--- src/rtl/aes_pkg.sv ---
// Shared AES definitions: key-expansion state codes, sizing constants and the
// GF(2^8) doubling helper used for the round-constant sequence.
package aes_pkg;

    typedef enum logic [1:0] {
        KE_IDLE   = 2'd0,
        KE_LOAD   = 2'd1,
        KE_EXPAND = 2'd2,
        KE_DONE   = 2'd3
    } ke_state_e;

    localparam int NUM_ROUNDS = 10;
    localparam int NUM_WORDS  = 4 * (NUM_ROUNDS + 1);

    localparam logic [7:0] RCON_INIT  = 8'h01;
    localparam logic [7:0] XTIME_POLY = 8'h1b;

    // Multiply by x in GF(2^8) modulo the AES polynomial.
    function automatic logic [7:0] xtime(input logic [7:0] b);
        return {b[6:0], 1'b0} ^ (b[7] ? XTIME_POLY : 8'h00);
    endfunction

endpackage

--- src/rtl/key_expand_ctrl_if.sv ---
// Bundle between the state manager / AddRoundKey datapath and the key-expansion
// controller.
interface key_expand_ctrl_if;

    // key_start is a one-cycle pulse with no ready: the controller accepts it
    // only in IDLE or DONE and ignores it otherwise; key_word_in is sampled on
    // the four cycles after an accepted pulse; key_expand_done is a level that
    // holds until the next accepted start or reset.
    logic        key_start;
    logic [31:0] key_word_in;
    logic [3:0]  rk_round;
    logic [1:0]  rk_col;
    logic [31:0] rk_word;
    logic        key_expand_done;
    logic        busy;
    logic [1:0]  dbg_state;
    logic [5:0]  dbg_word_idx;

    modport master (
        output key_start, key_word_in, rk_round, rk_col,
        input  rk_word, key_expand_done, busy, dbg_state, dbg_word_idx
    );

    modport slave (
        input  key_start, key_word_in, rk_round, rk_col,
        output rk_word, key_expand_done, busy, dbg_state, dbg_word_idx
    );

endinterface

--- src/rtl/aes_sub_word.sv ---
// Combinational SubWord: the AES S-box applied to each byte of a 32-bit word.
module aes_sub_word (
    input  logic [31:0] word_in,
    output logic [31:0] word_out
);

    localparam logic [7:0] SBOX [256] = '{
        8'h63, 8'h7c, 8'h77, 8'h7b, 8'hf2, 8'h6b, 8'h6f, 8'hc5, 8'h30, 8'h01, 8'h67, 8'h2b, 8'hfe, 8'hd7, 8'hab, 8'h76,
        8'hca, 8'h82, 8'hc9, 8'h7d, 8'hfa, 8'h59, 8'h47, 8'hf0, 8'had, 8'hd4, 8'ha2, 8'haf, 8'h9c, 8'ha4, 8'h72, 8'hc0,
        8'hb7, 8'hfd, 8'h93, 8'h26, 8'h36, 8'h3f, 8'hf7, 8'hcc, 8'h34, 8'ha5, 8'he5, 8'hf1, 8'h71, 8'hd8, 8'h31, 8'h15,
        8'h04, 8'hc7, 8'h23, 8'hc3, 8'h18, 8'h96, 8'h05, 8'h9a, 8'h07, 8'h12, 8'h80, 8'he2, 8'heb, 8'h27, 8'hb2, 8'h75,
        8'h09, 8'h83, 8'h2c, 8'h1a, 8'h1b, 8'h6e, 8'h5a, 8'ha0, 8'h52, 8'h3b, 8'hd6, 8'hb3, 8'h29, 8'he3, 8'h2f, 8'h84,
        8'h53, 8'hd1, 8'h00, 8'hed, 8'h20, 8'hfc, 8'hb1, 8'h5b, 8'h6a, 8'hcb, 8'hbe, 8'h39, 8'h4a, 8'h4c, 8'h58, 8'hcf,
        8'hd0, 8'hef, 8'haa, 8'hfb, 8'h43, 8'h4d, 8'h33, 8'h85, 8'h45, 8'hf9, 8'h02, 8'h7f, 8'h50, 8'h3c, 8'h9f, 8'ha8,
        8'h51, 8'ha3, 8'h40, 8'h8f, 8'h92, 8'h9d, 8'h38, 8'hf5, 8'hbc, 8'hb6, 8'hda, 8'h21, 8'h10, 8'hff, 8'hf3, 8'hd2,
        8'hcd, 8'h0c, 8'h13, 8'hec, 8'h5f, 8'h97, 8'h44, 8'h17, 8'hc4, 8'ha7, 8'h7e, 8'h3d, 8'h64, 8'h5d, 8'h19, 8'h73,
        8'h60, 8'h81, 8'h4f, 8'hdc, 8'h22, 8'h2a, 8'h90, 8'h88, 8'h46, 8'hee, 8'hb8, 8'h14, 8'hde, 8'h5e, 8'h0b, 8'hdb,
        8'he0, 8'h32, 8'h3a, 8'h0a, 8'h49, 8'h06, 8'h24, 8'h5c, 8'hc2, 8'hd3, 8'hac, 8'h62, 8'h91, 8'h95, 8'he4, 8'h79,
        8'he7, 8'hc8, 8'h37, 8'h6d, 8'h8d, 8'hd5, 8'h4e, 8'ha9, 8'h6c, 8'h56, 8'hf4, 8'hea, 8'h65, 8'h7a, 8'hae, 8'h08,
        8'hba, 8'h78, 8'h25, 8'h2e, 8'h1c, 8'ha6, 8'hb4, 8'hc6, 8'he8, 8'hdd, 8'h74, 8'h1f, 8'h4b, 8'hbd, 8'h8b, 8'h8a,
        8'h70, 8'h3e, 8'hb5, 8'h66, 8'h48, 8'h03, 8'hf6, 8'h0e, 8'h61, 8'h35, 8'h57, 8'hb9, 8'h86, 8'hc1, 8'h1d, 8'h9e,
        8'he1, 8'hf8, 8'h98, 8'h11, 8'h69, 8'hd9, 8'h8e, 8'h94, 8'h9b, 8'h1e, 8'h87, 8'he9, 8'hce, 8'h55, 8'h28, 8'hdf,
        8'h8c, 8'ha1, 8'h89, 8'h0d, 8'hbf, 8'he6, 8'h42, 8'h68, 8'h41, 8'h99, 8'h2d, 8'h0f, 8'hb0, 8'h54, 8'hbb, 8'h16
    };

    assign word_out = {SBOX[word_in[31:24]], SBOX[word_in[23:16]],
                       SBOX[word_in[15:8]],  SBOX[word_in[7:0]]};

endmodule

--- src/rtl/key_expand_ctrl.sv ---
// AES-128 key-expansion sequencer: captures four key words, generates the 44
// round-key words one per clock into a register file, then reports done.
module key_expand_ctrl
    import aes_pkg::*;
#(
    parameter int NUM_ROUNDS = 10
) (
    input  logic             clock,
    input  logic             reset,
    key_expand_ctrl_if.slave ke
);

    localparam int NW = 4 * (NUM_ROUNDS + 1);

    ke_state_e   state_q, state_d;
    logic [5:0]  word_idx_q, word_idx_d;
    logic [7:0]  rcon_q, rcon_d;
    logic [31:0] rf_q [NW];
    logic [31:0] rf_d [NW];

    logic        wr_en;
    logic [31:0] wr_data;
    logic [5:0]  idx_m1, idx_m4;
    logic [31:0] prev_word, back4_word, rot_word, sub_word, temp_word;
    logic [5:0]  rd_idx;

    // Recurrence operands: w[i-1] and w[i-4], guarded against wrap at small i.
    always_comb begin
        idx_m1     = word_idx_q - 6'd1;
        idx_m4     = word_idx_q - 6'd4;
        prev_word  = (idx_m1 < 6'(NW)) ? rf_q[idx_m1] : 32'h0;
        back4_word = (idx_m4 < 6'(NW)) ? rf_q[idx_m4] : 32'h0;
        rot_word   = {prev_word[23:0], prev_word[31:24]};
    end

    aes_sub_word u_sub_word (
        .word_in  (rot_word),
        .word_out (sub_word)
    );

    assign temp_word = (word_idx_q[1:0] == 2'b00) ? (sub_word ^ {rcon_q, 24'h0})
                                                  : prev_word;

    always_comb begin
        state_d    = state_q;
        word_idx_d = word_idx_q;
        rcon_d     = rcon_q;
        wr_en      = 1'b0;
        wr_data    = 32'h0;
        case (state_q)
            KE_IDLE, KE_DONE: begin
                if (ke.key_start) begin
                    state_d    = KE_LOAD;
                    word_idx_d = 6'd0;
                    rcon_d     = RCON_INIT;
                end
            end
            KE_LOAD: begin
                wr_en      = 1'b1;
                wr_data    = ke.key_word_in;
                word_idx_d = word_idx_q + 6'd1;
                if (word_idx_q == 6'd3) begin
                    state_d = KE_EXPAND;
                end
            end
            KE_EXPAND: begin
                wr_en      = 1'b1;
                wr_data    = back4_word ^ temp_word;
                word_idx_d = word_idx_q + 6'd1;
                if (word_idx_q[1:0] == 2'b00) begin
                    rcon_d = xtime(rcon_q);
                end
                if (word_idx_q == 6'(NW - 1)) begin
                    state_d = KE_DONE;
                end
            end
            default: begin
                state_d = KE_IDLE;
            end
        endcase
    end

    always_comb begin
        rf_d = rf_q;
        if (wr_en) begin
            rf_d[word_idx_q] = wr_data;
        end
    end

    always_ff @(posedge clock) begin
        if (reset) begin
            state_q    <= KE_IDLE;
            word_idx_q <= 6'd0;
            rcon_q     <= RCON_INIT;
            for (int k = 0; k < NW; k++) begin
                rf_q[k] <= 32'h0;
            end
        end else begin
            state_q    <= state_d;
            word_idx_q <= word_idx_d;
            rcon_q     <= rcon_d;
            rf_q       <= rf_d;
        end
    end

    // Round-major layout makes {round, col} the flat word address directly.
    assign rd_idx = {ke.rk_round, ke.rk_col};

    assign ke.rk_word         = (ke.rk_round <= 4'(NUM_ROUNDS)) ? rf_q[rd_idx] : 32'h0;
    assign ke.key_expand_done = (state_q == KE_DONE);
    assign ke.busy            = (state_q == KE_LOAD) || (state_q == KE_EXPAND);
    assign ke.dbg_state       = state_q;
    assign ke.dbg_word_idx    = word_idx_q;

endmodule

--- src/flat_wrapper.sv ---
// flat-port wrapper written by rule: the top's interface ports become plain ports
module key_expand_ctrl_flat import aes_pkg::*;
#(
    parameter int NUM_ROUNDS = 10
)
  (clock, reset, ke_key_start, ke_key_word_in, ke_rk_round, ke_rk_col, ke_rk_word, ke_key_expand_done, ke_busy, ke_dbg_state, ke_dbg_word_idx);
  key_expand_ctrl_if ke_i ();
  input  logic clock;
  input  logic reset;
  input wire logic [$bits(ke_i.key_start)-1:0] ke_key_start;
  input wire logic [$bits(ke_i.key_word_in)-1:0] ke_key_word_in;
  input wire logic [$bits(ke_i.rk_round)-1:0] ke_rk_round;
  input wire logic [$bits(ke_i.rk_col)-1:0] ke_rk_col;
  output wire logic [$bits(ke_i.rk_word)-1:0] ke_rk_word;
  output wire logic [$bits(ke_i.key_expand_done)-1:0] ke_key_expand_done;
  output wire logic [$bits(ke_i.busy)-1:0] ke_busy;
  output wire logic [$bits(ke_i.dbg_state)-1:0] ke_dbg_state;
  output wire logic [$bits(ke_i.dbg_word_idx)-1:0] ke_dbg_word_idx;
  assign ke_i.key_start = ke_key_start;
  assign ke_i.key_word_in = ke_key_word_in;
  assign ke_i.rk_round = ke_rk_round;
  assign ke_i.rk_col = ke_rk_col;
  assign ke_rk_word = ke_i.rk_word;
  assign ke_key_expand_done = ke_i.key_expand_done;
  assign ke_busy = ke_i.busy;
  assign ke_dbg_state = ke_i.dbg_state;
  assign ke_dbg_word_idx = ke_i.dbg_word_idx;
  key_expand_ctrl #(.NUM_ROUNDS(NUM_ROUNDS)) u_core (.clock(clock), .reset(reset), .ke(ke_i));
endmodule
--- config.mk ---
export PLATFORM = ihp-sg13g2
export DESIGN_NAME = key_expand_ctrl_flat
export DESIGN_NICKNAME = d
export VERILOG_FILES = /design/src/rtl/aes_pkg.sv /design/src/rtl/key_expand_ctrl_if.sv /design/src/rtl/aes_sub_word.sv /design/src/rtl/key_expand_ctrl.sv /design/src/flat_wrapper.sv
export SDC_FILE = /design/constraint.sdc
export NUM_CORES = 2
export LEC_CHECK = 0
export BUFFER_PORTS_ARGS = -buffer_cell sg13g2_buf_4
export CORE_UTILIZATION = 65
export DETAILED_ROUTE_END_ITERATION = 10
export PLACE_DENSITY = 0.83
export SLEW_MARGIN = 15
export SYNTH_ARGS = -nofsm -noshare
export SYNTH_HDL_FRONTEND = slang
export SYNTH_SLANG_ARGS = --single-unit
--- constraint.sdc ---
create_clock -name clock -period 3.62 [get_ports clock]
set_input_delay 0.724 -clock clock [delete_from_list [all_inputs] [get_ports clock]]
set_output_delay 0.724 -clock clock [all_outputs]
set_load 0.1 [all_outputs]
==> flow_metrics.py <==
metrics = {
    "routing": {
        "drt_wl_total_um": 927000,
        "drtIter0Drc": 30628,
        "vias_per_cell": 9.28,
        "routedWlPerCell_um": 56.5,
        "dr_wl_metal3_um": 320000,
        "final_antenna_net_count": 0,
        "drc_errors": 0,
        "vias": 152300,
        "drt_pass1_iterations": 11,
        "wirelength_metal2_um": 296000,
        "metal4WireLength_um": 261000,
    },
    "layout": {
        "drive_gt1_share_pct": 15.1,
        "final_cell_mix": "buf_1 (2356), o21ai_1 (1971), tiehi (1424), dfrbpq_1 (1419), a21oi_1 (1331)",
        "area_growth_pct": 14.6,
        "fill_cells": 12045,
        "nNetsFinal": 16427,
        "postLayoutCellArea_mm2": 0.254,
        "final_common_cell": "buf_1",
    },
    "critical_path": {
        "critPathTopFamily": "buffers and inverters",
        "path_class": "flop to flop",
        "worst-path-buf-inv": 12,
        "crit_path_start": "u_core.ke.dbg_word_idx[0]$_SDFFE_PP0P_",
        "reg2reg_to": "u_core.rf_q[15]$_SDFFE_PP0P_",
        "critical-path-top-cell-by-count": "buf_8",
        "r2r-start": "u_core.ke.dbg_word_idx[0]$_SDFFE_PP0P_",
        "cp-end-kind": "flop",
        "path_depth": 25,
        "endpoint": "u_core.rf_q[15]$_SDFFE_PP0P_",
        "critPathLaunchType": "flop",
        "worstPathRequired_ns": 3.87,
        "worstPathArrival_ns": 4.52,
        "cpPeakStageDelay_ns": 0.31,
        "ff2ff_setup_slack_ns": -0.65,
        "reg2reg_depth": 25,
        "cp_max_fo": 8,
        "slowest_stage": "o21ai_1",
    },
    "sta": {
        "fin_ws_ns": -0.647,
        "fin_skew_ns": 0.171,
        "max_freq_mhz": 234,
        "fin_crit_sh_pct": 118,
        "drv_fanout": 1,
        "max_slew_margin_pct": 59.8,
        "rsz0062_at_grt": "true",
        "setup_viol": 1335,
        "final.min_clock_period_ns": 4.27,
        "maxSlewViolCount": 0,
        "hold_viol_final": 0,
        "worst_pin_slew_ns": 1.01,
    },
    "logic_synthesis": {
        "synth_area_per_cell_um2": 16.3,
        "synthTopCellsByArea": "dfrbpq_1 (32%), mux4_1 (16%), o21ai_1 (8.1%), buf_1 (6.2%), a21oi_1 (5.9%)",
        "yosysTopAreaCellShare_pct": 31.5,
        "synth_cell_types": 44,
        "postSynthCellCount": 13614,
        "synth_seq_area_share_pct": 31.5,
        "yosysTopAreaCell": "dfrbpq_1",
        "synthesis.area_mm2": 0.221,
        "ys.warnings.count": 1,
        "synth-seq-cells": 1424,
    },
    "floorplanning": {
        "taps": 0,
        "die_h_um": 619,
        "core_region_area_mm2": 0.339,
        "die_w_um": 619,
        "dieArea_mm2": 0.383,
        "num_rows": 154,
        "ios": 83,
        "initial_core_util_pct": 65.2,
    },
    "grt": {
        "antenna_found_initial": 3,
        "grt_start_max_net_pins": 17,
        "grt_overflow_total": 0,
        "grt_pass1_wl_um": 1170000,
        "grt_use_total_pct": 27.3,
        "grt_pass1_vias": 128762,
    },
    "clock_network": {
        "htreeDepth": 5,
        "clk_pin_slew_ns": 0.03,
        "clock_latency_ns": 0.57,
        "clock_path_buffers": 4,
        "clock_sinks": 1424,
        "cts-root-buf": "buf_16",
        "cts-hold-fix-buffers": 0,
        "cts_inserted_buffers": 227,
        "tritoncts": "built",
    },
    "job": {
        "maxCapViolCount": 0,
    },
    "status": {
        "violations": "fanout limit, setup timing",
        "run_status": "finished, violations left",
    },
    "placed_design": {
        "port_buffers": 82,
        "dpl_cell_area_mm2": 0.235,
        "dpl.hpwl_um": 592000,
        "gp_congestion": 0.696,
    },
    "power_and_ir_drop": {
        "power.leakage_nw": 7710,
        "power.total_mw": 42.8,
        "vdd_ir_drop_max_v": 0.00931,
        "p_per_area_mw_per_mm2": 169,
    },
    "hold_path": {
        "min_path_type": "flop to flop",
    },
}
==> routing by layer <==
metal	up-vias	global-route usage, %	part of all wire (%)
Metal1	54545	-	-
Metal2	66799	56.8	32
Metal3	25229	37.2	34
Metal4	5727	15.7	28
Metal5	-	2.41	5.5
==> cell families after synthesis <==
kind of cell | share of synthesized area [%]
multiplexers | 19.3
AO/OA/AOI/OAI | 19.5
AND/OR/NAND/NOR | 13.4
flip-flops | 31.5
buffers and inverters | 16.0
other | 0.00328
XOR/XNOR | 0.302
==> tightest hold or removal path: stages, from the launching register on <==
cell and delay, ns:
dfrbpq_1 0.20, nand3_1 0.05, o21ai_1 0.04
==> flip-flops by register name, indices dropped and copies added, names as in the netlist <==
name / cells
u_core.ke.dbg_state: 2
u_core.ke.dbg_word_idx: 6
u_core.rcon_q: 8
u_core.rf_q: 1408
==> worst min-delay path by stage <==
stage	start	endpoint	slack, ns	cells past startpoint
2_1_floorplan	u_core.rf_q[1080]$_SDFFE_PP0P_	u_core.rf_q[1080]$_SDFFE_PP0P_	0.27	2
3_3_place_gp	u_core.rf_q[763]$_SDFFE_PP0P_	u_core.rf_q[763]$_SDFFE_PP0P_	0.29	2
3_5_place_dp	u_core.rf_q[56]$_SDFFE_PP0P_	u_core.rf_q[56]$_SDFFE_PP0P_	0.30	2
4_1_cts	u_core.rf_q[882]$_SDFFE_PP0P_	u_core.rf_q[882]$_SDFFE_PP0P_	0.31	2
5_1_grt	ke_key_word_in[10]	u_core.rf_q[1386]$_SDFFE_PP0P_	-0.06	3
6_report	u_core.rf_q[952]$_SDFFE_PP0P_	u_core.rf_q[952]$_SDFFE_PP0P_	0.32	2
==> cell usage after synthesis, drive strengths merged <==
master and count:
xnor2 37, nand3 311, nor4 66, mux4 931, and3 155, a221oi 411, nand3b 26, nand2b 204
a21o 119, dfrbpq 1424, nor3 210, xor2 9, o21ai 1971, nor2 999, a21oi 1576, nor2b 120
tiehi 1, buf 2928, nand4 65, or3 13, a22oi 266, or2 49, or4 17, inv 75
mux2 394, and2 163, and4 17, nand2 1057
==> report_power, final <==
| group | switching, mW | internal, mW |
|---|---|---|
| combinational | 3.16 | 2.62 |
| clock | 5.86 | 9.71 |
| sequential | 0.0419 | 21.4 |
| total | 9.07 | 33.7 |
==> layout make-up <==
type | instances | area, um^2 | area share [%]
Antenna cell | 5 | 27.2 | 0.0107
Clock buffer | 241 | 10900 | 4.31
Inverter | 75 | 434 | 0.171
Multi-Input combinational cell | 9186 | 117000 | 46.2
Sequential cell | 1424 | 69800 | 27.5
Tie cell | 1424 | 10300 | 4.07
Timing Repair Buffer | 4048 | 44900 | 17.7
==> metrics by stage <==
stage / hold slack (ns) / setup slack (ns) / cells / utilization (%) / TNS [ns]
CTS: 0.313 / -0.111 / 16245 / 73.4 / -8.82
detailed placement: 0.297 / -0.697 / 15919 / 69.3 / -380.76
floorplan: 0.275 / 0.217 / 15037 / - / 0
global placement: 0.288 / -0.581 / 15908 / 69.3 / -222.80
finish: 0.324 / -0.647 / 16403 / 74.7 / -476.88
global route: -0.0625 / -0.935 / 16403 / 74.7 / -529.42
==> timing repair <==
item	4_1_cts	5_1_grt
pin swaps	109	188
gates resized for setup	349	432
setup endpoints to repair	1285	1291
setup buffers	91	165
Note: power is estimated with default switching activity, not from simulation.
